This run uses the ASAP7 PDK with modified .lib files. The gates' delay, capacitance and power values were changed, so the results differ from those of the original ASAP7. The other PDK files (.lef, .gds, wire RC) are unchanged.

`src/rtl/bram_deep_w_ctrl.sv`:
```
// Sequencer for the deep-write / wide-read BRAM stack feeding the MLP column:
// fills BRAM 0..M-1 from a 64-bit stream, then sweeps the shared read address.
module bram_deep_w_ctrl #(
    parameter int M        = 6,
    parameter int WR_DEPTH = 1024,
    parameter int RD_LAT   = 2
) (
    input  logic        i_clk,
    input  logic        i_reset_n,
    input  logic        i_start_load,
    input  logic [63:0] i_wr_data,
    input  logic        i_wr_valid,
    output logic        o_wr_ready,
    output logic [63:0] o_wrdata,
    output logic [9:0]  o_wraddr,
    output logic [6:0]  o_wrblk_addr,
    output logic        o_wren,
    input  logic        i_start_read,
    input  logic [8:0]  i_rd_last_addr,
    output logic [8:0]  o_rdaddr,
    output logic        o_rd_valid,
    output logic        o_rd_first,
    output logic        o_rd_last,
    output logic        o_load_done,
    output logic        o_busy
);

    localparam int DCW = $clog2(RD_LAT + 2);

    typedef enum logic [1:0] {IDLE, LOAD, READ, DRAIN} state_t;

    state_t          state;
    logic [9:0]      wcnt;
    logic [6:0]      blk;
    logic [8:0]      rcnt;
    logic [8:0]      last_addr_q;
    logic [DCW-1:0]  dcnt;
    logic [RD_LAT:0] vld_pipe;
    logic [RD_LAT:0] fst_pipe;
    logic [RD_LAT:0] lst_pipe;

    logic       beat;
    logic       wr_final;
    logic       issue;
    logic [8:0] iss_addr;
    logic [8:0] iss_last_ref;
    logic       iss_first;
    logic       iss_last;

    assign o_wr_ready = (state == LOAD);
    assign o_busy     = (state != IDLE);
    assign beat       = i_wr_valid && (state == LOAD);
    assign wr_final   = (wcnt == 10'(WR_DEPTH - 1)) && (blk == 7'(M - 1));

    // Issue decision: the start edge itself issues row 0 so the sweep begins
    // on the cycle right after the start pulse.
    always_comb begin
        issue        = 1'b0;
        iss_addr     = rcnt;
        iss_last_ref = last_addr_q;
        if (state == IDLE && i_start_read && !i_start_load) begin
            issue        = 1'b1;
            iss_addr     = '0;
            iss_last_ref = i_rd_last_addr;
        end else if (state == READ) begin
            issue = 1'b1;
        end
        iss_first = issue && (iss_addr == 9'd0);
        iss_last  = issue && (iss_addr == iss_last_ref);
    end

    always_ff @(posedge i_clk or negedge i_reset_n) begin
        if (!i_reset_n) begin
            state        <= IDLE;
            wcnt         <= '0;
            blk          <= '0;
            rcnt         <= '0;
            last_addr_q  <= '0;
            dcnt         <= '0;
            o_wren       <= 1'b0;
            o_wrdata     <= '0;
            o_wraddr     <= '0;
            o_wrblk_addr <= '0;
            o_load_done  <= 1'b0;
            o_rdaddr     <= '0;
        end else begin
            o_wren      <= beat;
            o_load_done <= beat && wr_final;
            if (beat) begin
                o_wrdata     <= i_wr_data;
                o_wraddr     <= wcnt;
                o_wrblk_addr <= blk;
            end
            if (issue)
                o_rdaddr <= iss_addr;

            case (state)
                IDLE: begin
                    if (i_start_load) begin
                        state <= LOAD;
                        wcnt  <= '0;
                        blk   <= '0;
                    end else if (i_start_read) begin
                        last_addr_q <= i_rd_last_addr;
                        rcnt        <= 9'd1;
                        dcnt        <= '0;
                        state       <= iss_last ? DRAIN : READ;
                    end
                end
                // Even/odd write words land in low/high halves of one read row
                // inside the stack; the sequencer only walks linear addresses.
                LOAD: begin
                    if (beat) begin
                        if (wcnt == 10'(WR_DEPTH - 1)) begin
                            wcnt <= '0;
                            if (blk == 7'(M - 1)) begin
                                blk   <= '0;
                                state <= IDLE;
                            end else begin
                                blk <= blk + 7'd1;
                            end
                        end else begin
                            wcnt <= wcnt + 10'd1;
                        end
                    end
                end
                READ: begin
                    rcnt <= rcnt + 9'd1;
                    if (iss_last) begin
                        state <= DRAIN;
                        dcnt  <= '0;
                    end
                end
                DRAIN: begin
                    if (dcnt == DCW'(RD_LAT))
                        state <= IDLE;
                    else
                        dcnt <= dcnt + DCW'(1);
                end
                default: state <= IDLE;
            endcase
        end
    end

    // Read flag pipe: stage 0 aligns with o_rdaddr, stage RD_LAT with MLP data.
    always_ff @(posedge i_clk or negedge i_reset_n) begin
        if (!i_reset_n) begin
            vld_pipe <= '0;
            fst_pipe <= '0;
            lst_pipe <= '0;
        end else begin
            vld_pipe <= {vld_pipe[RD_LAT-1:0], issue};
            fst_pipe <= {fst_pipe[RD_LAT-1:0], iss_first};
            lst_pipe <= {lst_pipe[RD_LAT-1:0], iss_last};
        end
    end

    assign o_rd_valid = vld_pipe[RD_LAT];
    assign o_rd_first = fst_pipe[RD_LAT];
    assign o_rd_last  = lst_pipe[RD_LAT];

endmodule

```
`config.mk`:
```
export PLATFORM = asap7
export DESIGN_NAME = bram_deep_w_ctrl
export DESIGN_NICKNAME = d
export VERILOG_FILES = /design/src/rtl/bram_deep_w_ctrl.sv
export SDC_FILE = /design/constraint.sdc
export NUM_CORES = 1
export LEC_CHECK = 0
export BUFFER_PORTS_ARGS = -buffer_cell BUFx3_ASAP7_75t_R
export CAP_MARGIN = 20
export CORE_ASPECT_RATIO = 0.5
export CORE_MARGIN = 2
export CORE_UTILIZATION = 54
export CORNER = WC
export DETAILED_ROUTE_END_ITERATION = 8
export HOLD_SLACK_MARGIN = 10.0
export PLACE_DENSITY = 0.81
export SLEW_MARGIN = 20
export SYNTH_ARGS = -nofsm -noshare
export SYNTH_HDL_FRONTEND = slang
export SYNTH_SLANG_ARGS = --single-unit
export TNS_END_PERCENT = 20
export WC_NLDM_LIB_FILES = /design/modified/asap7sc7p5t_AO_RVT_SS_nldm_211120.lib /design/modified/asap7sc7p5t_INVBUF_RVT_SS_nldm_220122.lib /design/modified/asap7sc7p5t_OA_RVT_SS_nldm_211120.lib /design/modified/asap7sc7p5t_SIMPLE_RVT_SS_nldm_211120.lib /design/modified/asap7sc7p5t_SEQ_RVT_SS_nldm_220123.lib
```
`constraint.sdc`:
```
# times in ps, capacitances in fF
create_clock -name i_clk -period 445 [get_ports i_clk]
set_clock_uncertainty 15 [all_clocks]
set_input_delay 133.5 -clock i_clk [delete_from_list [all_inputs] [get_ports i_clk]]
set_output_delay 133.5 -clock i_clk [all_outputs]
set_load 0.5 [all_outputs]
```
`asap7_excerpts/config.mk`:
```
# Excerpt of asap7/config.mk
# The design's config.mk overrides what is set with ?=.
export DONT_USE_CELLS          = *x1p*_ASAP7* *xp*_ASAP7*
export DONT_USE_CELLS          += SDF* ICG*
export PLACE_DENSITY ?= 0.60
export MIN_ROUTING_LAYER       ?= M2
export MIN_CLK_ROUTING_LAYER   ?= M4
export MAX_ROUTING_LAYER       ?= M7
```
`asap7_excerpts/tech.lef`:
```
# Excerpt of asap7/lef/asap7_tech_1x_201209.lef
LAYER M1
  TYPE ROUTING ;
  DIRECTION VERTICAL ;
  PITCH 0.036 ;
  WIDTH 0.018 ;
END M1
LAYER M2
  TYPE ROUTING ;
  DIRECTION HORIZONTAL ;
  WIDTH 0.018 ;
  PITCH 0.045 0.036 ;
END M2
LAYER M3
  TYPE ROUTING ;
  DIRECTION VERTICAL ;
  PITCH 0.036 ;
  WIDTH 0.018 ;
END M3
LAYER M4
  TYPE ROUTING ;
  DIRECTION HORIZONTAL ;
  PITCH 0.048 ;
  WIDTH 0.024 ;
END M4
LAYER M5
  TYPE ROUTING ;
  DIRECTION VERTICAL ;
  PITCH 0.048 ;
  WIDTH 0.024 ;
END M5
LAYER M6
  TYPE ROUTING ;
  DIRECTION HORIZONTAL ;
  PITCH 0.064 ;
  WIDTH 0.032 ;
END M6
LAYER M7
  TYPE ROUTING ;
  DIRECTION VERTICAL ;
  PITCH 0.064 ;
  WIDTH 0.032 ;
  TYPE ROUTING ;
  DIRECTION VERTICAL ;
END M7
# Excerpt of asap7/lef/asap7sc7p5t_28_R_1x_220121a.lef
SITE asap7sc7p5t
  CLASS CORE ;
  SIZE 0.054 BY 0.270 ;
END asap7sc7p5t
```
`asap7_excerpts/setRC.tcl`:
```
# Excerpt of asap7/setRC.tcl
# kohm/um and fF/um, for estimates until the routed wires are extracted.
set_layer_rc -layer M2 -resistance 4.62311E-02 -capacitance 1.84542E-01
set_layer_rc -layer M3 -resistance 3.63251E-02 -capacitance 1.53955E-01
set_layer_rc -layer M4 -resistance 2.03083E-02 -capacitance 1.89434E-01
set_layer_rc -layer M5 -resistance 1.93005E-02 -capacitance 1.71593E-01
set_layer_rc -layer M6 -resistance 1.18619E-02 -capacitance 1.76146E-01
set_layer_rc -layer M7 -resistance 1.25311E-02 -capacitance 1.47030E-01
set_wire_rc -signal -resistance 3.23151E-02 -capacitance 1.73323E-01
set_wire_rc -clock -resistance 5.13971E-02 -capacitance 1.44549E-01
```
`asap7_excerpts/modified/cells.lib`:
```
/* Modified .lib (not the original ASAP7 values) */
/* An excerpt, not the whole library; the values are the modified ones that the flow read. It holds,
   for a selection of cell families, the type with the most instances after synthesis (run 1). Some
   cells of the worst setup path after layout (run 1) are included. Some of that path's arcs have
   their delay table, with only the index points near the path's slews and loads. The other tables
   are samples, cut to their first index points. All files have the units and conditions of the
   first. Other cells, attributes and tables are omitted. */
/* /design/modified/asap7sc7p5t_AO_RVT_SS_nldm_211120.lib (modified) */
library (asap7sc7p5t_AO_RVT_SS_nldm_211120) {
  delay_model : table_lookup;
  capacitive_load_unit (1,ff);
  leakage_power_unit : "1pW";
  time_unit : "1ps";
  voltage_unit : "1V";
  input_threshold_pct_fall : 50;
  input_threshold_pct_rise : 50;
  nom_voltage : 0.63;
  output_threshold_pct_fall : 50;
  output_threshold_pct_rise : 50;
  slew_lower_threshold_pct_fall : 10;
  slew_lower_threshold_pct_rise : 10;
  slew_upper_threshold_pct_fall : 90;
  slew_upper_threshold_pct_rise : 90;
  lu_table_template (delay_template_7x7_x1) {
    variable_1 : input_net_transition;
    variable_2 : total_output_net_capacitance;
  }
  power_lut_template (power_template_7x7_x1) {
    variable_1 : input_transition_time;
    variable_2 : total_output_net_capacitance;
  }
  cell (AO21x1_ASAP7_75t_R) {
    area : 0.08748;
    leakage_power () {
      value : 1100.94;
    }
    pin (Y) {
      direction : output;
      function : "(A1 * A2) + (B)";
      timing () {
        related_pin : "A1";
        timing_sense : positive_unate;
        timing_type : combinational;
        cell_rise (delay_template_7x7_x1) {
          index_1 ("5, 10, 20");
          index_2 ("0.72, 1.44");
          values ( \
            "16.1901, 19.6352", \
            "17.0186, 20.4657", \
            "18.621, 22.0457" \
          );
        }
      }
      internal_power () {
        related_pin : "B";
        when : "(!A1 * !A2)";
        rise_power (power_template_7x7_x1) {
          index_1 ("5, 10, 20");
          index_2 ("0.72, 1.44");
          values ( \
            "0.0445864, 0.046049", \
            "0.0432949, 0.0448141", \
            "0.0409203, 0.0422645" \
          );
        }
      }
    }
    pin (A1) {
      direction : input;
      capacitance : 0.550521;
      rise_capacitance : 0.550521;
      fall_capacitance : 0.542554;
    }
    pin (A2) {
      direction : input;
      capacitance : 0.56523;
      rise_capacitance : 0.564975;
      fall_capacitance : 0.56523;
    }
    pin (B) {
      direction : input;
      capacitance : 0.566181;
      rise_capacitance : 0.562115;
      fall_capacitance : 0.566181;
    }
  }
}
/* /design/modified/asap7sc7p5t_INVBUF_RVT_SS_nldm_220122.lib (modified) */
library (asap7sc7p5t_INVBUF_RVT_SS_nldm_211120) {
  lu_table_template (delay_template_7x7_x1) {
    variable_1 : input_net_transition;
    variable_2 : total_output_net_capacitance;
  }
  cell (BUFx2_ASAP7_75t_R) {
    area : 0.0729;
    leakage_power () {
      value : 1206.98;
    }
    pin (Y) {
      direction : output;
      function : "A";
      timing () {
        related_pin : "A";
        timing_sense : positive_unate;
        timing_type : combinational;
        cell_fall (delay_template_7x7_x1) {
          index_1 ("10, 20, 40");
          index_2 ("5.76, 11.52");
          values ( \
            "27.6442, 37.1987", \
            "30.0348, 39.6061", \
            "34.6594, 44.1315" \
          );
        }
      }
    }
    pin (A) {
      direction : input;
      capacitance : 0.64832;
      rise_capacitance : 0.64832;
      fall_capacitance : 0.64816;
    }
  }
  cell (BUFx3_ASAP7_75t_R) {
    area : 0.08748;
    pin (Y) {
      direction : output;
      function : "A";
      timing () {
        related_pin : "A";
        timing_sense : positive_unate;
        timing_type : combinational;
        cell_fall (delay_template_7x7_x1) {
          index_1 ("20, 40, 80");
          index_2 ("1.44, 2.88");
          values ( \
            "19.857, 22.0944", \
            "24.4459, 26.6662", \
            "31.4384, 33.8716" \
          );
        }
      }
    }
    pin (A) {
      direction : input;
      capacitance : 0.752265;
      rise_capacitance : 0.7522;
      fall_capacitance : 0.752265;
    }
  }
  cell (INVx1_ASAP7_75t_R) {
    area : 0.04374;
    leakage_power () {
      value : 735.444;
    }
    pin (Y) {
      direction : output;
      function : "!A";
      timing () {
        related_pin : "A";
        timing_sense : negative_unate;
        timing_type : combinational;
        cell_fall (delay_template_7x7_x1) {
          index_1 ("20, 40, 80, 160");
          index_2 ("1.44, 2.88");
          values ( \
            "9.84002, 13.8275", \
            "13.4141, 18.1968", \
            "18.3853, 25.0958", \
            "25.0058, 34.2527" \
          );
        }
      }
    }
    pin (A) {
      direction : input;
      capacitance : 0.538252;
      rise_capacitance : 0.538252;
      fall_capacitance : 0.537644;
    }
  }
}
/* /design/modified/asap7sc7p5t_OA_RVT_SS_nldm_211120.lib (modified) */
library (asap7sc7p5t_OA_RVT_SS_nldm_211120) {
  lu_table_template (delay_template_7x7_x1) {
    variable_1 : input_net_transition;
    variable_2 : total_output_net_capacitance;
  }
  cell (OA21x2_ASAP7_75t_R) {
    area : 0.10206;
    leakage_power () {
      value : 1497.41;
    }
    pin (Y) {
      direction : output;
      function : "(A1 * B) + (A2 * B)";
      timing () {
        related_pin : "A1";
        timing_sense : positive_unate;
        timing_type : combinational;
        cell_rise (delay_template_7x7_x1) {
          index_1 ("5, 10, 20");
          index_2 ("1.44, 2.88");
          values ( \
            "19.9302, 23.7597", \
            "20.9407, 24.7755", \
            "23.2193, 27.0357" \
          );
        }
      }
    }
    pin (A1) {
      direction : input;
      capacitance : 0.600216;
      rise_capacitance : 0.594747;
      fall_capacitance : 0.600216;
    }
    pin (A2) {
      direction : input;
      capacitance : 0.635221;
      rise_capacitance : 0.635221;
      fall_capacitance : 0.63431;
    }
    pin (B) {
      direction : input;
      capacitance : 0.621981;
      rise_capacitance : 0.621981;
      fall_capacitance : 0.61489;
    }
  }
}
/* /design/modified/asap7sc7p5t_SIMPLE_RVT_SS_nldm_211120.lib (modified) */
library (asap7sc7p5t_SIMPLE_RVT_SS_nldm_211120) {
  lu_table_template (delay_template_7x7_x1) {
    variable_1 : input_net_transition;
    variable_2 : total_output_net_capacitance;
  }
  power_lut_template (power_template_7x7_x1) {
    variable_1 : input_transition_time;
    variable_2 : total_output_net_capacitance;
  }
  cell (AND2x2_ASAP7_75t_R) {
    area : 0.08748;
    leakage_power () {
      value : 1603.51;
    }
    pin (Y) {
      direction : output;
      function : "(A * B)";
      timing () {
        related_pin : "A";
        timing_sense : positive_unate;
        timing_type : combinational;
        cell_rise (delay_template_7x7_x1) {
          index_1 ("5, 10");
          index_2 ("1.44, 2.88");
          values ( \
            "16.149, 19.3871", \
            "16.9628, 20.1993" \
          );
        }
      }
      internal_power () {
        related_pin : "B";
        rise_power (power_template_7x7_x1) {
          index_1 ("5, 10, 20");
          index_2 ("1.44, 2.88, 5.76");
          values ( \
            "0.0888627, 0.0927347, 0.0961734", \
            "0.087776, 0.0913914, 0.0949242", \
            "0.0855034, 0.0888518, 0.0921875" \
          );
        }
      }
    }
    pin (A) {
      direction : input;
      capacitance : 0.496721;
      rise_capacitance : 0.496721;
      fall_capacitance : 0.485241;
    }
    pin (B) {
      direction : input;
      capacitance : 0.544331;
      rise_capacitance : 0.543776;
      fall_capacitance : 0.544331;
    }
  }
  cell (NAND2x1_ASAP7_75t_R) {
    area : 0.08748;
    leakage_power () {
      value : 1070.89;
    }
    pin (Y) {
      direction : output;
      function : "(!A) + (!B)";
      timing () {
        related_pin : "A";
        timing_sense : negative_unate;
        timing_type : combinational;
        cell_rise (delay_template_7x7_x1) {
          index_1 ("40, 80");
          index_2 ("1.44, 2.88, 5.76, 11.52");
          values ( \
            "29.2886, 37.9057, 54.3175, 87.6028", \
            "39.6179, 50.691, 68.1188, 101.505" \
          );
        }
      }
    }
    pin (A) {
      direction : input;
      capacitance : 1.12838;
      rise_capacitance : 1.12838;
      fall_capacitance : 1.08875;
    }
    pin (B) {
      direction : input;
      capacitance : 1.12782;
      rise_capacitance : 1.12771;
      fall_capacitance : 1.12782;
    }
  }
  cell (NOR2x1_ASAP7_75t_R) {
    area : 0.08748;
    leakage_power () {
      value : 1271.38;
    }
    pin (Y) {
      direction : output;
      function : "(!A * !B)";
      timing () {
        related_pin : "A";
        timing_sense : negative_unate;
        timing_type : combinational;
        cell_rise (delay_template_7x7_x1) {
          index_1 ("5, 10, 20");
          index_2 ("0.72, 1.44, 2.88");
          values ( \
            "10.7374, 14.318, 21.401", \
            "11.9941, 15.6013, 22.7134", \
            "14.1697, 17.8038, 24.9592" \
          );
        }
      }
    }
    pin (A) {
      direction : input;
      capacitance : 0.996617;
      rise_capacitance : 0.967878;
      fall_capacitance : 0.996617;
    }
    pin (B) {
      direction : input;
      capacitance : 1.01299;
      rise_capacitance : 1.01299;
      fall_capacitance : 1.01117;
    }
  }
  cell (OR3x1_ASAP7_75t_R) {
    area : 0.08748;
    leakage_power () {
      value : 1369.98;
    }
    pin (Y) {
      direction : output;
      function : "(A) + (B) + (C)";
      timing () {
        related_pin : "A";
        timing_sense : positive_unate;
        timing_type : combinational;
        cell_rise (delay_template_7x7_x1) {
          index_1 ("5, 10");
          index_2 ("0.72, 1.44, 2.88");
          values ( \
            "15.4006, 19.3022, 26.7783", \
            "16.7968, 20.7175, 28.2289" \
          );
        }
      }
    }
    pin (A) {
      direction : input;
      capacitance : 0.527212;
      rise_capacitance : 0.527212;
      fall_capacitance : 0.526501;
    }
    pin (B) {
      direction : input;
      capacitance : 0.490467;
      rise_capacitance : 0.484137;
      fall_capacitance : 0.490467;
    }
    pin (C) {
      direction : input;
      capacitance : 0.490967;
      rise_capacitance : 0.48239;
      fall_capacitance : 0.490967;
    }
  }
  cell (TIEHIx1_ASAP7_75t_R) {
    area : 0.04374;
    leakage_power () {
      value : 1.32037;
    }
    pin (H) {
      direction : output;
      function : "1";
    }
  }
  cell (XOR2x2_ASAP7_75t_R) {
    area : 0.16038;
    leakage_power () {
      value : 2040.75;
    }
    pin (Y) {
      direction : output;
      function : "(A * !B) + (!A * B)";
      timing () {
        related_pin : "A";
        timing_sense : positive_unate;
        timing_type : combinational;
        when : "!B";
        cell_rise (delay_template_7x7_x1) {
          index_1 ("5, 10");
          index_2 ("1.44, 2.88");
          values ( \
            "18.79, 22.2631", \
            "19.6186, 23.0842" \
          );
        }
      }
    }
    pin (A) {
      direction : input;
      capacitance : 0.999761;
      rise_capacitance : 0.924538;
      fall_capacitance : 0.999761;
    }
    pin (B) {
      direction : input;
      capacitance : 1.06336;
      rise_capacitance : 1.06336;
      fall_capacitance : 1.05392;
    }
  }
}
/* /design/modified/asap7sc7p5t_SEQ_RVT_SS_nldm_220123.lib (modified) */
library (asap7sc7p5t_SEQ_RVT_SS_nldm_220123) {
  lu_table_template (delay_template_7x7) {
    variable_1 : input_net_transition;
    variable_2 : total_output_net_capacitance;
  }
  power_lut_template (passive_power_template_7x1) {
    variable_1 : input_transition_time;
  }
  cell (DFFASRHQNx1_ASAP7_75t_R) {
    area : 0.37908;
    leakage_power () {
      value : 2642.9;
    }
    pin (QN) {
      direction : output;
      function : "IQN";
      timing () {
        related_pin : "CLK";
        timing_sense : non_unate;
        timing_type : rising_edge;
        cell_fall (delay_template_7x7) {
          index_1 ("5, 10, 20, 40");
          index_2 ("1.44, 2.88, 5.76");
          values ( \
            "71.7587, 83.1152, 99.5552", \
            "73.2413, 84.6, 101.029", \
            "76.1838, 87.5464, 103.982", \
            "81.7072, 93.0776, 109.502" \
          );
        }
      }
    }
    pin (CLK) {
      direction : input;
      capacitance : 0.47304;
      rise_capacitance : 0.47304;
      fall_capacitance : 0.472402;
      internal_power () {
        when : "(!D * !RESETN * !SETN * !QN)";
        rise_power (passive_power_template_7x1) {
          index_1 ("5, 10, 20");
          values ( \
            "0.157078, 0.155915, 0.154072" \
          );
        }
      }
    }
    pin (D) {
      direction : input;
      capacitance : 0.575314;
      rise_capacitance : 0.575314;
      fall_capacitance : 0.568645;
    }
    pin (RESETN) {
      direction : input;
      capacitance : 0.767387;
      rise_capacitance : 0.767387;
      fall_capacitance : 0.764162;
    }
    pin (SETN) {
      direction : input;
      capacitance : 1.11879;
      rise_capacitance : 1.11879;
      fall_capacitance : 1.11823;
    }
    ff (IQN,IQNN) {
      clear : "!SETN";
      clocked_on : "CLK";
      next_state : "!D";
      preset : "!RESETN";
    }
  }
}
```
# results with the modified .lib
**Yosys cells after proc, flatten, opt, wreduce, memory -nomap -nowiden**

Index checks and enable logic that the tools add are counted.

- $add $sub $neg: 4
- Equality and inequality tests: 17
- Mux-type cells: 30
- Bitwise gates (word level): 1
- Reduce and logical (&&, ||, !) cells: 20

Operators with widths:

| operator | count |
|---|---|
| two-way mux 9 bit | 4 |
| two-way mux 10 bit | 3 |
| two-way mux 7 bit | 4 |
| two-way mux 2 bit | 11 |
| case mux 10 bit (2 select lines) | 1 |
| case mux 9 bit (2 select lines) | 1 |
| case mux 7 bit (2 select lines) | 1 |
| inequality test 2 bit, second input constant | 6 |
| adder 10 x 1 -> 10 bit, second input constant | 1 |
| == test 10 bit, second input constant | 1 |
| adder 9 x 1 -> 9 bit, second input constant | 1 |
| == test 9 bit | 1 |
| zero test 9 bit | 1 |
| AND reduction 3 bit | 3 |
| case mux 2 bit (4 select lines) | 1 |
| adder 7 x 1 -> 7 bit, second input constant | 1 |
| == test 7 x 3 -> 1 bit, second input constant | 1 |
| logical AND 1 bit | 7 |
| == test 2 bit, second input constant | 3 |
| inequality test 2 x 1 -> 1 bit, second input constant | 3 |
| case mux 2 bit (3 select lines) | 1 |
| AND reduction 6 bit | 1 |
| nonzero test 2 bit | 3 |
| AND reduction 5 bit | 1 |
| 9 further kinds | 11 |

- Input bits: 78
- Register bits: 140
- Logic and storage cells: 87
- Output and inout port bits: 97

**Depth between registers and ports, before layout**

Gate-level depths: netlist (run 1).

- Word-level depth: 10
- Depth in mapped cells: 10
- Gate-level depth less buffers: 8

**Least setup slack after synthesis (run 1)**

OpenSTA, ideal clock, no wires.

- Path type: flip-flop to flip-flop
- Start: register rcnt[1]
- End: register rcnt[8]
- Stages on the path, launching flop included: 8
- Path buffers: 1
- Arrival: 358.8 ps
- Slack: 62.5 ps
- Library setup time: 8.7 ps
- Path through: DFFASRHQNx1 -> OR3x1 -> OR2x2 -> BUFx6f -> OR3x2 -> OR3x1 -> OA211x2 -> AO21x2

- Word-level cells in the longest chain between the ends: 2

Ends and longest elaborated chain:

| element | line | text |
|---|---|---|
| from (decl) | 35 | `logic [8:0] rcnt;` |
| from (signal assigned) | 128 | `rcnt <= rcnt + 9'd1;` |
| adder 9 x 1 -> 9 bit | 128 |  |
| case mux 9 bit (2 select lines) | 97 | `case (state)` |

No other way between the ends.
A chain may end at the register's enable or synchronous reset.

**Worst setup path after layout (run 1)**

- Start: register state[1]
- End: output o_wr_ready

- Word-level cells in the longest chain between the ends: 1

Ends and longest elaborated chain:

| element | line | text |
|---|---|---|
| from (decl) | 32 | `state_t state;` |
| from (signal assigned) | 107 | `state <= iss_last ? DRAIN : READ;` |
| == test 2 x 1 -> 1 bit | 50 | `assign o_wr_ready = (state == LOAD);` |
| to (decl) | 13 | `output logic o_wr_ready,` |

No other way between the ends.

**The excerpt's cells in the synthesized netlist (run 1)**

Instances and area:

| cell type | count | area of all instances (µm²) |
|---|---|---|
| DFFASRHQNx1 | 140 | 53.071 |
| INVx1 | 128 | 5.599 |
| AO21x1 | 91 | 7.961 |
| AND2x2 | 76 | 6.648 |
| OA21x2 | 32 | 3.266 |
| BUFx2 | 32 | 2.333 |
| NAND2x1 | 31 | 2.712 |
| OR3x1 | 17 | 1.487 |
| NOR2x1 | 13 | 1.137 |
| XOR2x2 | 2 | 0.321 |
| TIEHIx1 | 1 | 0.044 |
| types not in the excerpt (18) | 84 | 9.681 |
| total | 647 | 94.260 |

**Worst setup path after layout (run 1), arc by arc**

Loads are pin plus wire capacitance. Wire resistance can move a delay away from a plain table lookup.

- Path type: flip-flop to output port
- Launch clock arrival: 84.4 ps

Arc by arc:

| cell type | pins | edges | wire delay to the input (ps) | input slew (ps) | fanout | load capacitance (fF) | arc delay (ps) |
|---|---|---|---|---|---|---|---|
| DFFASRHQNx1 | CLK to QN | rise to fall | 0.0 | 15.8 | 2 | 1.95 | 78.9 |
| NAND2x1 | A to Y | fall to rise | 0.1 | 40.8 | 4 | 3.83 | 43.5 |
| INVx1 | A to Y | rise to fall | 0.2 | 61.6 | 2 | 1.86 | 17.7 |
| BUFx2 | A to Y | fall to fall | 0.0 | 19.5 | 10 | 8.11 | 33.4 |
| BUFx3 | A to Y | fall to fall | 0.4 | 32.9 | 1 | 0.69 | 21.6 |

- Arrival: 280.4 ps
- Data required time: 296.5 ps
- Slack: 16.1 ps

# results with the modified .lib
==> impl_metrics.prom, run 1 <==
# TYPE chip_impl_metric gauge
chip_impl_metric{name="drt-total-wl",unit="um"} 2160
chip_impl_metric{name="die-area",unit="um^2"} 303
chip_impl_metric{name="cts_setup_buffers",unit=""} 2
chip_impl_metric{name="core_area",unit="um^2"} 171
chip_impl_metric{name="fp.dieW",unit="um"} 22.7
chip_impl_metric{name="post-dp-hpwl",unit="um"} 1640
chip_impl_info{name="critical_path.cell_chain",value="NAND2x1 -> INVx1 -> BUFx2 -> BUFx3"} 1
chip_impl_info{name="synthMostInstantiatedCell",value="DFFASRHQNx1"} 1
chip_impl_info{name="worst_hold_startpoint",value="vld_pipe[1]"} 1
chip_impl_metric{name="final.fill_count",unit=""} 894
chip_impl_metric{name="cells_on_worst_hold_path",unit=""} 1
chip_impl_metric{name="timing.slew.headroom",unit="%"} 18.1
chip_impl_metric{name="clk_pin_slew",unit="ps"} 16
chip_impl_metric{name="timing.max_cap.violations",unit=""} 0
chip_impl_info{name="critPathLaunch",value="state[1]"} 1
chip_impl_metric{name="multi_input_comb_area",unit="um^2"} 33.1
chip_impl_info{name="setup.worst_path.class",value="reg2out"} 1
chip_impl_info{name="crit_family",value="flip-flops"} 1
chip_impl_info{name="status",value="complete, no violations"} 1
chip_impl_info{name="synth_flop_cell",value="DFFASRHQNx1"} 1
chip_impl_metric{name="design.portCount",unit=""} 175
chip_impl_info{name="critical_path.slowest_cell",value="DFFASRHQNx1"} 1
chip_impl_metric{name="postSynthAreaPerCell",unit="um^2"} 0.146
chip_impl_metric{name="fin_crit_sh",unit="%"} 96.4
chip_impl_metric{name="via_count",unit=""} 7010
chip_impl_metric{name="worst_path_largest_cell_delay",unit="ps"} 79
chip_impl_metric{name="detail_route.vias_per_cell",unit=""} 6.70
chip_impl_metric{name="netSwitchingPower",unit="uW"} 145
chip_impl_metric{name="die_h",unit="um"} 13.3
chip_impl_info{name="yosys.area.top_type",value="DFFASRHQNx1"} 1
chip_impl_metric{name="netlist_area",unit="um^2"} 94.3
chip_impl_metric{name="worst-slew-pin-transition",unit="ps"} 262
chip_impl_metric{name="grt_usage",unit="%"} 8.67
chip_impl_metric{name="ys_ff_latch",unit=""} 140
chip_impl_metric{name="routed_antenna_nets",unit=""} 0
chip_impl_metric{name="cts_num_sinks",unit=""} 140
chip_impl_metric{name="remaining_drcs",unit=""} 0
chip_impl_metric{name="finalHoldWorstSlack",unit="ps"} 28.2
chip_impl_info{name="timing.rr.end",value="blk[3]"} 1
chip_impl_metric{name="max_clock_freq",unit="MHz"} 2330
chip_impl_metric{name="r2r_setup_slk",unit="ps"} 66
chip_impl_metric{name="power_leakage",unit="uW"} 1.15
chip_impl_metric{name="setup_violations",unit=""} 0
chip_impl_metric{name="ff_latch_area",unit="um^2"} 53.1
chip_impl_metric{name="power.share.switching",unit="%"} 33.6
chip_impl_metric{name="min_period",unit="ps"} 429
chip_impl_metric{name="power.ir.vdd_worst",unit="uV"} 2430
chip_impl_info{name="whs_endpoint",value="vld_pipe[2]"} 1
chip_impl_metric{name="clock_tree.htree_level_count",unit=""} 4
chip_impl_metric{name="syn2layout_area_growth",unit="%"} 29.7
chip_impl_metric{name="cts_hold_repair.buffers",unit=""} 0
chip_impl_metric{name="worst_skew_pair.late_latency",unit="ps"} 86
chip_impl_metric{name="crit_path_max_fanout",unit=""} 10
chip_impl_info{name="timing.rr.start",value="wcnt[2]"} 1
chip_impl_metric{name="grt.overflow.total",unit=""} 0
chip_impl_metric{name="pwr-share-clk",unit="%"} 62.4
chip_impl_metric{name="yosysUniqueCellTypes",unit=""} 29
chip_impl_info{name="unrepaired_setup_endpoints_after_global_routing",value="no"} 1
chip_impl_metric{name="cts_resized",unit=""} 0
chip_impl_metric{name="synth_sequential_area_ratio",unit="%"} 56.3
chip_impl_metric{name="io_buffers",unit=""} 174
chip_impl_info{name="clk_tree_root_cell",value="BUFx4"} 1
chip_impl_metric{name="ys.warnings.count",unit=""} 1
chip_impl_info{name="endpoint_kind",value="output port"} 1
chip_impl_metric{name="power.density_cell_area",unit="nW/um^2"} 3520
chip_impl_metric{name="routed_wirelength_normalized_by_instance_count",unit="um"} 2.06
chip_impl_metric{name="pin_count_of_the_biggest_net_entering_global_routing",unit=""} 76
chip_impl_metric{name="global_route_wire_length_before_repair",unit="um"} 3380
chip_impl_metric{name="internal_power",unit="uW"} 284
chip_impl_metric{name="drtPass1Iterations",unit=""} 4
chip_impl_metric{name="num-nets-final",unit=""} 1044
chip_impl_info{name="synth_area_leaders",value="DFFASRHQNx1, AO21x1, AND2x2"} 1
chip_impl_metric{name="last_weighted_congestion_value_of_the_routability_driven_placer",unit=""} 0.574
chip_impl_metric{name="cts-root-to-sink-buffers",unit=""} 2
chip_impl_metric{name="seq_power_share",unit="%"} 31.2
chip_impl_metric{name="grt_pass1_vias",unit=""} 6410
chip_impl_metric{name="synthCells",unit=""} 647
chip_impl_metric{name="cts_inserted_buffers",unit=""} 17
chip_impl_info{name="min-delay-path-class",value="reg2reg"} 1
chip_impl_metric{name="arrival",unit="ps"} 280
chip_impl_info{name="critical_path.startpoint_type",value="flop"} 1
chip_impl_info{name="cts_tree",value="built"} 1
chip_impl_metric{name="worstPathRequired",unit="ps"} 297
chip_impl_metric{name="drive_above_1_share",unit="%"} 36.0
chip_impl_metric{name="detailedRoute.firstIterationViolations",unit=""} 163
chip_impl_metric{name="critPathBufInv",unit=""} 3
chip_impl_metric{name="power.share.combinational",unit="%"} 6.3
chip_impl_metric{name="synth_async_sr_flop_share",unit="%"} 100
chip_impl_metric{name="rows",unit=""} 34
chip_impl_metric{name="r2r.worst_path.cells",unit=""} 6
chip_impl_metric{name="final_hold_viol_count",unit=""} 0
chip_impl_metric{name="diodes",unit=""} 0
chip_impl_info{name="netlist_top_cells_count",value="DFFASRHQNx1, INVx1, AO21x1"} 1
chip_impl_metric{name="synth_top_area_share",unit="%"} 56.3
chip_impl_metric{name="final-max-slew-violation-count",unit=""} 0
chip_impl_metric{name="start_util",unit="%"} 55.1
chip_impl_metric{name="final.setup.tns",unit="ps"} 0
## worst register-to-register path, delay by kind of cell, from the launching register on
kind	cells	stage delay (ps)
compound gates	2	42
simple gates	4	198
flops	1	98
## stage by stage
stage	util [%]	cells	area, um^2	total power, uW	setup WS, ps
floorplan	-	786	100	145	62.5
global placement	68.3	1013	117	163	48.8
detailed placement	68.3	1013	117	163	46.3
CTS	71.5	1046	122	433	14.4
global route	71.5	1046	122	444	3.81
finish	71.5	1046	122	430	16.1
## cell families after synthesis
| logic type | synth area share (%) |
|---|---|
| XOR/XNOR | 0.340 |
| flip-flops | 56.3 |
| AO/OA/AOI/OAI | 18.7 |
| buffers and inverters | 8.57 |
| other | 0.0464 |
| AND/OR/NAND/NOR | 16.1 |
## worst max path at each step
stage	cells past startpoint	slack, ps	end
after global placement	7	49	wcnt[5]
after CTS	4	14	o_wr_ready
final	4	16	o_wr_ready
after global routing	4	4	o_wr_ready
after detailed placement	7	46	wcnt[5]
after floorplan	7	62	rcnt[8]
## power by group through the flow
| stage | sequential [uW] | clock [uW] | combinational, uW |
|---|---|---|---|
| finish | 134 | 268 | 27.1 |
| global placement | 137 | 0 | 26.6 |
| CTS | 134 | 271 | 26.8 |
| floorplan | 137 | 0 | 8.41 |
| detailed placement | 137 | 0 | 26.8 |
| global route | 134 | 281 | 29.0 |
## layer usage
metal  GRT usage, %  wire [um]  vias up
M1                -          -     2559
M4             3.44        260      133
M6                0          0        0
M7                0          0        -
M3             17.2       1040      531
M5             3.36        137        0
M2             18.6        718     3787
## layout by cell type (no fill, tap or decap), types with 2 or more instances in the layout
| cell type | netlist | layout |
|---|---|---|
| XOR2x2 | 2 | 2 |
| OAI21x1 | 17 | 17 |
| OR2x2 | 4 | 4 |
| INVx1 | 128 | 129 |
| BUFx3 | 0 | 177 |
| AND2x2 | 76 | 76 |
| BUFx6f | 1 | 3 |
| AOI21x1 | 10 | 10 |
| BUFx10 | 0 | 17 |
| INVx4 | 0 | 5 |
| OA21x2 | 32 | 32 |
| AND4x1 | 8 | 8 |
| AO21x1 | 91 | 91 |
| OAI22x1 | 6 | 6 |
| AO222x2 | 2 | 2 |
| AND3x1 | 9 | 9 |
| OR3x1 | 17 | 17 |
| OA211x2 | 9 | 9 |
| BUFx8 | 0 | 2 |
| NOR2x1 | 13 | 13 |
| DFFASRHQNx1 | 140 | 140 |
| INVx5 | 0 | 2 |
| OR4x1 | 7 | 7 |
| BUFx4 | 0 | 2 |
| AO221x1 | 3 | 3 |
| BUFx2 | 32 | 13 |
| NAND2x1 | 31 | 31 |
| TIEHIx1 | 1 | 140 |
| AO32x1 | 2 | 2 |
## flip-flops by register name (all words and copies together), names as in the netlist
name,cells
o_wrdata,64
o_wraddr,10
wcnt,10
last_addr_q,9
o_rdaddr,9
rcnt,9
blk,7
o_wrblk_addr,7
fst_pipe,3
lst_pipe,3
vld_pipe,3
dcnt,2
state,2
o_load_done,1
o_wren,1
## area by class of cell
class,count,share of cell area (%)
Tie cell,140,5.01
Clock inverter,10,0.859
Clock buffer,21,3.52
Timing Repair Buffer,194,13.9
Sequential cell,140,43.4
Multi-Input combinational cell,345,27.1
Tap cell,68,1.62
Inverter,128,4.59
No activity file was read; power rests on OpenSTA's default activity.
==> run 2, diff against run 1 <==
--- a/config.mk
+++ b/config.mk
@@ -5,15 +5,16 @@
 export SDC_FILE = /design/constraint.sdc
 export NUM_CORES = 1
 export LEC_CHECK = 0
-export BUFFER_PORTS_ARGS = -buffer_cell BUFx3_ASAP7_75t_R
 export CAP_MARGIN = 20
 export CORE_ASPECT_RATIO = 0.5
 export CORE_MARGIN = 2
 export CORE_UTILIZATION = 54
 export CORNER = WC
+export CTS_CLUSTER_DIAMETER = 30
 export DETAILED_ROUTE_END_ITERATION = 8
+export DONT_BUFFER_PORTS = 1
 export HOLD_SLACK_MARGIN = 10.0
-export PLACE_DENSITY = 0.81
+export PLACE_DENSITY = 0.72
 export SLEW_MARGIN = 20
 export SYNTH_ARGS = -nofsm -noshare
 export SYNTH_HDL_FRONTEND = slang
==> constraint.sdc (replaced) <==
# times in ps, capacitances in fF
create_clock -name i_clk -period 530 [get_ports i_clk]
set_clock_uncertainty 15 [all_clocks]
set_input_delay 159 -clock i_clk [delete_from_list [all_inputs] [get_ports i_clk]]
set_output_delay 159 -clock i_clk [all_outputs]
set_load 0.5 [all_outputs]
# results with the modified .lib
==> impl_metrics.prom, run 2 (same netlist as run 1, synthesis figures left out) <==
# TYPE chip_impl_metric gauge
chip_impl_metric{name="timing.max_cap.violations",unit=""} 0
chip_impl_info{name="unrepaired_setup_endpoints_after_global_routing",value="no"} 1
chip_impl_metric{name="routed_wirelength_normalized_by_instance_count",unit="um"} 2.30
chip_impl_metric{name="critPathBufInv",unit=""} 1
chip_impl_info{name="clk_tree_root_cell",value="BUFx4"} 1
chip_impl_metric{name="pwr-share-clk",unit="%"} 67.7
chip_impl_metric{name="worstPathRequired",unit="ps"} 356
chip_impl_metric{name="grt_usage",unit="%"} 7.80
chip_impl_metric{name="grt_pass1_vias",unit=""} 5442
chip_impl_info{name="critical_path.slowest_cell",value="DFFASRHQNx1"} 1
chip_impl_metric{name="final_hold_viol_count",unit=""} 0
chip_impl_info{name="crit_family",value="flip-flops"} 1
chip_impl_metric{name="drive_above_1_share",unit="%"} 21.0
chip_impl_info{name="largest_register",value="o_wrdata"} 1
chip_impl_metric{name="power.share.combinational",unit="%"} 2.0
chip_impl_metric{name="clock_tree.htree_level_count",unit=""} 4
chip_impl_metric{name="clk_pin_slew",unit="ps"} 16
chip_impl_info{name="critical_path.startpoint_type",value="flop"} 1
chip_impl_metric{name="power.share.switching",unit="%"} 32.2
chip_impl_metric{name="fin_crit_sh",unit="%"} 79.5
chip_impl_metric{name="timing.slew.headroom",unit="%"} 27.8
chip_impl_info{name="status",value="complete, no violations"} 1
chip_impl_metric{name="place_ws",unit="ps"} 118
chip_impl_metric{name="arrival",unit="ps"} 247
chip_impl_metric{name="p_total",unit="uW"} 373
chip_impl_metric{name="min_period",unit="ps"} 421
chip_impl_metric{name="io_buffers",unit=""} 0
chip_impl_metric{name="global_route_wire_length_before_repair",unit="um"} 3010
chip_impl_metric{name="diodes",unit=""} 0
chip_impl_metric{name="remaining_drcs",unit=""} 0
chip_impl_metric{name="internal_power",unit="uW"} 252
chip_impl_metric{name="detail_route.vias_per_cell",unit=""} 7.13
chip_impl_metric{name="syn2layout_area_growth",unit="%"} 13.3
chip_impl_metric{name="power_leakage",unit="uW"} 0.872
chip_impl_metric{name="final-max-slew-violation-count",unit=""} 0
chip_impl_metric{name="cts_setup_buffers",unit=""} 0
chip_impl_metric{name="crit_path_max_fanout",unit=""} 19
chip_impl_metric{name="cts_inserted_buffers",unit=""} 17
chip_impl_metric{name="num-nets-final",unit=""} 857
chip_impl_metric{name="layout.core_utilization",unit="%"} 62.4
chip_impl_metric{name="design.portCount",unit=""} 175
chip_impl_metric{name="netSwitchingPower",unit="uW"} 120
chip_impl_metric{name="cts_hold_repair.buffers",unit=""} 0
chip_impl_metric{name="setup_violations",unit=""} 0
chip_impl_info{name="endpoint_kind",value="output port"} 1
chip_impl_info{name="final_cell_mix",value="DFFASRHQNx1, TIEHIx1, INVx1"} 1
chip_impl_metric{name="core_area",unit="um^2"} 171
chip_impl_metric{name="final.setup.tns",unit="ps"} 0
chip_impl_metric{name="r2r_setup_slk",unit="ps"} 110
chip_impl_metric{name="worst_path_largest_cell_delay",unit="ps"} 78
chip_impl_metric{name="worst-slew-pin-transition",unit="ps"} 231
chip_impl_info{name="cts_tree",value="built"} 1
chip_impl_metric{name="routed_antenna_nets",unit=""} 0
chip_impl_metric{name="drt-total-wl",unit="um"} 1980
chip_impl_metric{name="largest_reg_flops",unit=""} 64
chip_impl_metric{name="cts_resized",unit=""} 0
chip_impl_info{name="setup.worst_path.class",value="reg2out"} 1
chip_impl_metric{name="drtPass1Iterations",unit=""} 4
chip_impl_metric{name="last_weighted_congestion_value_of_the_routability_driven_placer",unit=""} 0.559
chip_impl_metric{name="worst_skew_pair.late_latency",unit="ps"} 86
chip_impl_metric{name="power.density_cell_area",unit="nW/um^2"} 3490
chip_impl_metric{name="max_clock_freq",unit="MHz"} 2370
chip_impl_metric{name="pin_count_of_the_biggest_net_entering_global_routing",unit=""} 141
chip_impl_info{name="min-delay-path-class",value="reg2reg"} 1
chip_impl_metric{name="start_util",unit="%"} 55.1
chip_impl_metric{name="die-area",unit="um^2"} 303
chip_impl_metric{name="seq_power_share",unit="%"} 30.2
chip_impl_metric{name="die_h",unit="um"} 13.3
chip_impl_metric{name="fp.dieW",unit="um"} 22.7
chip_impl_metric{name="finalWorstSetupSlack",unit="ps"} 109
chip_impl_metric{name="cts_num_sinks",unit=""} 140
chip_impl_metric{name="via_count",unit=""} 6130
chip_impl_metric{name="finalHoldWorstSlack",unit="ps"} 29.8
chip_impl_metric{name="rows",unit=""} 34
chip_impl_info{name="biggestRegsByFlops",value="o_wrdata (64), o_wraddr (10), wcnt (10)"} 1
chip_impl_metric{name="post-dp-hpwl",unit="um"} 1450
chip_impl_metric{name="cts-root-to-sink-buffers",unit=""} 2
chip_impl_metric{name="grt.overflow.total",unit=""} 0
chip_impl_metric{name="detailedRoute.firstIterationViolations",unit=""} 187
chip_impl_metric{name="power.ir.vdd_worst",unit="uV"} 2300
chip_impl_info{name="critical_path.cell_chain",value="BUFx2 -> NAND2x1"} 1
==> run 2: cell type report <==
class	instances	area, um^2
Multi-Input combinational cell	345	33.1
Fill cell	882	64.3
Clock inverter	10	1.33
Timing Repair Buffer	7	0.598
Sequential cell	140	53.1
Clock buffer	22	4.97
Tap cell	68	1.98
Tie cell	140	6.12
Inverter	128	5.61
==> run 2: power groups by stage <==
| stage | Clock [uW] | Sequential [uW] | Combinational [uW] |
|---|---|---|---|
| floorplan | 0 | 115 | 7.17 |
| global placement | 0 | 115 | 7.17 |
| detailed placement | 0 | 115 | 7.18 |
| CTS | 255 | 113 | 7.19 |
| global route | 264 | 113 | 8.21 |
| finish | 252 | 113 | 7.52 |
==> run 2: layer usage <==
| metal | share of wire [%] | wire, um | global-route usage (%) |
|---|---|---|---|
| M2 | 34 | 674 | 16.9 |
| M3 | 44 | 869 | 14.3 |
| M4 | 14 | 274 | 3.66 |
| M5 | 8.0 | 158 | 3.84 |
| M6 | 0 | 0 | 0 |
| M7 | 0 | 0 | 0 |
==> run 2: worst paths after layout <==
check / from / depth (start not counted) / to
max: state[1] / 2 / o_busy
min: fst_pipe[1] / 1 / fst_pipe[2]
max reg2reg: state[0] / 8 / o_wrdata[23]
min reg2reg: fst_pipe[1] / 1 / fst_pipe[2]
max in group asynchronous: i_reset_n / 0 / last_addr_q[7]
min in group asynchronous: i_reset_n / 0 / o_wrdata[10]
==> run 2: stage by stage <==
| stage | cells | instance area [um^2] |
|---|---|---|
| after floorplan | 786 | 100 |
| after global placement | 828 | 100 |
| after detailed placement | 828 | 100 |
| after CTS | 860 | 107 |
| after global routing | 860 | 107 |
| final | 860 | 107 |
==> run 3, diff against run 2 <==
--- a/config.mk
+++ b/config.mk
@@ -5,6 +5,7 @@
 export SDC_FILE = /design/constraint.sdc
 export NUM_CORES = 1
 export LEC_CHECK = 0
+export ABC_AREA = 1
 export CAP_MARGIN = 20
 export CORE_ASPECT_RATIO = 0.5
 export CORE_MARGIN = 2
@@ -14,7 +15,7 @@
 export DETAILED_ROUTE_END_ITERATION = 8
 export DONT_BUFFER_PORTS = 1
 export HOLD_SLACK_MARGIN = 10.0
-export PLACE_DENSITY = 0.72
+export PLACE_DENSITY = 0.74
 export SLEW_MARGIN = 20
 export SYNTH_ARGS = -nofsm -noshare
 export SYNTH_HDL_FRONTEND = slang
==> constraint.sdc (replaced) <==
# times in ps, capacitances in fF
create_clock -name i_clk -period 380 [get_ports i_clk]
set_clock_uncertainty 15 [all_clocks]
set_input_delay 114 -clock i_clk [delete_from_list [all_inputs] [get_ports i_clk]]
set_output_delay 114 -clock i_clk [all_outputs]
set_load 0.5 [all_outputs]
# results with the modified .lib
==> impl_metrics.prom, run 3 <==
# TYPE chip_impl_metric gauge
chip_impl_metric{name="p_total",unit="uW"} 523
chip_impl_metric{name="postSynthAreaPerCell",unit="um^2"} 0.138
chip_impl_info{name="endpoint_kind",value="output port"} 1
chip_impl_metric{name="ys_ff_latch",unit=""} 140
chip_impl_metric{name="fp.dieW",unit="um"} 23.0
chip_impl_metric{name="final_hold_viol_count",unit=""} 0
chip_impl_metric{name="worstPathRequired",unit="ps"} 251
chip_impl_metric{name="fin_crit_sh",unit="%"} 94.0
chip_impl_info{name="status",value="complete, no violations"} 1
chip_impl_metric{name="synth_top_area_share",unit="%"} 54.2
chip_impl_metric{name="power.ir.vdd_worst",unit="uV"} 2770
chip_impl_info{name="final_cell_mix",value="INVx1, DFFASRHQNx1, TIEHIx1"} 1
chip_impl_metric{name="timing.max_cap.violations",unit=""} 0
chip_impl_metric{name="drtPass1Iterations",unit=""} 4
chip_impl_metric{name="worst_skew_pair.late_latency",unit="ps"} 85
chip_impl_metric{name="yosysUniqueCellTypes",unit=""} 31
chip_impl_info{name="clk_tree_root_cell",value="BUFx4"} 1
chip_impl_metric{name="last_weighted_congestion_value_of_the_routability_driven_placer",unit=""} 0.538
chip_impl_metric{name="power_leakage",unit="uW"} 0.939
chip_impl_info{name="critical_path.cell_chain",value="AND2x4 -> INVx1"} 1
chip_impl_metric{name="largest_reg_flops",unit=""} 64
chip_impl_metric{name="final-max-slew-violation-count",unit=""} 0
chip_impl_metric{name="detail_route.vias_per_cell",unit=""} 6.99
chip_impl_metric{name="clk_pin_slew",unit="ps"} 16
chip_impl_metric{name="synth_sequential_area_ratio",unit="%"} 54.2
chip_impl_metric{name="synth_async_sr_flop_share",unit="%"} 100
chip_impl_metric{name="drive_above_1_share",unit="%"} 20.0
chip_impl_metric{name="finalWorstSetupSlack",unit="ps"} 22.9
chip_impl_metric{name="diodes",unit=""} 0
chip_impl_info{name="synth_area_leaders",value="DFFASRHQNx1, AO21x1, AND2x2"} 1
chip_impl_metric{name="setup_violations",unit=""} 0
chip_impl_metric{name="remaining_drcs",unit=""} 0
chip_impl_metric{name="final.setup.tns",unit="ps"} 0
chip_impl_metric{name="max_clock_freq",unit="MHz"} 2800
chip_impl_metric{name="arrival",unit="ps"} 228
chip_impl_info{name="synthMostInstantiatedCell",value="INVx1"} 1
chip_impl_metric{name="core_area",unit="um^2"} 174
chip_impl_metric{name="syn2layout_area_growth",unit="%"} 15.2
chip_impl_metric{name="clock_tree.htree_level_count",unit=""} 4
chip_impl_metric{name="worst_path_largest_cell_delay",unit="ps"} 94
chip_impl_metric{name="grt_usage",unit="%"} 7.90
chip_impl_metric{name="synthCells",unit=""} 710
chip_impl_metric{name="pin_count_of_the_biggest_net_entering_global_routing",unit=""} 141
chip_impl_info{name="critical_path.slowest_cell",value="DFFASRHQNx1"} 1
chip_impl_metric{name="power.density_cell_area",unit="nW/um^2"} 4640
chip_impl_metric{name="placedInstanceArea",unit="um^2"} 105
chip_impl_metric{name="die_h",unit="um"} 13.5
chip_impl_info{name="biggestRegsByFlops",value="o_wrdata (64), o_wraddr (10), wcnt (10)"} 1
chip_impl_metric{name="fin_area",unit="um^2"} 113
chip_impl_metric{name="netlist_area",unit="um^2"} 98.0
chip_impl_info{name="min-delay-path-class",value="in2reg"} 1
chip_impl_info{name="netlist_top_cells_count",value="INVx1, DFFASRHQNx1, AO21x1"} 1
chip_impl_metric{name="grt_pass1_vias",unit=""} 5841
chip_impl_metric{name="ys.warnings.count",unit=""} 1
chip_impl_metric{name="via_count",unit=""} 6598
chip_impl_metric{name="global_route_wire_length_before_repair",unit="um"} 3150
chip_impl_metric{name="post-dp-hpwl",unit="um"} 1560
chip_impl_info{name="cts_tree",value="built"} 1
chip_impl_metric{name="rows",unit=""} 34
chip_impl_info{name="largest_register",value="o_wrdata"} 1
chip_impl_metric{name="critPathBufInv",unit=""} 1
chip_impl_metric{name="detailedRoute.firstIterationViolations",unit=""} 225
chip_impl_metric{name="routed_antenna_nets",unit=""} 0
chip_impl_metric{name="routed_wirelength_normalized_by_instance_count",unit="um"} 2.22
chip_impl_metric{name="cts_hold_repair.buffers",unit=""} 1
chip_impl_metric{name="num-nets-final",unit=""} 941
chip_impl_metric{name="cts_setup_buffers",unit=""} 0
chip_impl_metric{name="io_buffers",unit=""} 0
chip_impl_info{name="crit_family",value="flip-flops"} 1
chip_impl_metric{name="cts_num_sinks",unit=""} 140
chip_impl_metric{name="place_ws",unit="ps"} 24.1
chip_impl_metric{name="layout.core_utilization",unit="%"} 64.8
chip_impl_metric{name="die-area",unit="um^2"} 312
chip_impl_metric{name="cts_inserted_buffers",unit=""} 17
chip_impl_metric{name="grt.overflow.total",unit=""} 0
chip_impl_metric{name="worst-slew-pin-transition",unit="ps"} 127
chip_impl_info{name="yosys.area.top_type",value="DFFASRHQNx1"} 1
chip_impl_metric{name="timing.slew.headroom",unit="%"} 60.3
chip_impl_info{name="synth_flop_cell",value="DFFASRHQNx1"} 1
chip_impl_metric{name="crit_path_max_fanout",unit=""} 19
chip_impl_metric{name="min_period",unit="ps"} 357
chip_impl_metric{name="cts-root-to-sink-buffers",unit=""} 2
chip_impl_info{name="unrepaired_setup_endpoints_after_global_routing",value="no"} 1
chip_impl_metric{name="drt-total-wl",unit="um"} 2100
chip_impl_info{name="critical_path.startpoint_type",value="flop"} 1
chip_impl_info{name="setup.worst_path.class",value="reg2out"} 1
chip_impl_metric{name="design.portCount",unit=""} 175
chip_impl_metric{name="start_util",unit="%"} 56.3
chip_impl_info{name="mostFrequentLayoutCell",value="INVx1"} 1
[run 3: cell count changes after synthesis, moves of 22 or more]
cell,before,now
INVx1,128,166
AND3x1,9,44
NAND2x1,31,0
AO21x1,91,118
OA21x2,32,6
AND2x2,76,98
[run 3: stage by stage]
step,hold WS [ps],cells
floorplan,33.9,849
global placement,33.9,903
global route,18.2,944
detailed placement,34.6,903
finish,24.6,944
CTS,11.7,936
[run 3: layout make-up]
class / count / area, um^2
Fill cell: 902 / 61.2
Tap cell: 68 / 1.98
Tie cell: 140 / 6.12
Clock buffer: 22 / 5.00
Sequential cell: 140 / 53.1
Multi-Input combinational cell: 367 / 34.9
Clock inverter: 10 / 1.30
Timing Repair Buffer: 23 / 2.68
Inverter: 174 / 7.74
[run 3: final timing paths]
| check | startpoint | slack (ps) | endpoint | cells past startpoint |
|---|---|---|---|---|
| hold / removal | i_rd_last_addr[3] | 25 | last_addr_q[3] | 2 |
| hold reg to reg | fst_pipe[0] | 28 | fst_pipe[1] | 1 |
| setup reg to reg | state[0] | 35 | dcnt[0] | 8 |
| max in group asynchronous | i_reset_n | 180 | o_wrdata[40] | 4 |
| min in group asynchronous | i_reset_n | 27 | last_addr_q[8] | 2 |
| setup / recovery | state[0] | 23 | o_busy | 2 |
[run 3: report_power, final]
group / internal (uW) / switching, uW
clock: 195 / 157
sequential: 150 / 0
combinational: 3.14 / 17.3
[run 3: logic make-up after synthesis]
kind of cell              count (synthesis)  share of synthesized area (%)
AOI/OAI and AO/OA                       184                           18.7
xor gates and xnor gates                  2                          0.327
buffers and inverters                   202                           10.1
DFF                                     140                           54.2
other                                     1                         0.0446
and+or+nand+nor                         181                           16.7
[run 3: metal layers]
layer	track usage (%)	vias up	wire length, um
M5	3.04	4	150
M3	14.9	520	955
M1	-	2394	-
M6	0	0	0
M4	3.89	133	261
M2	17.1	3547	732
M7	0	-	0
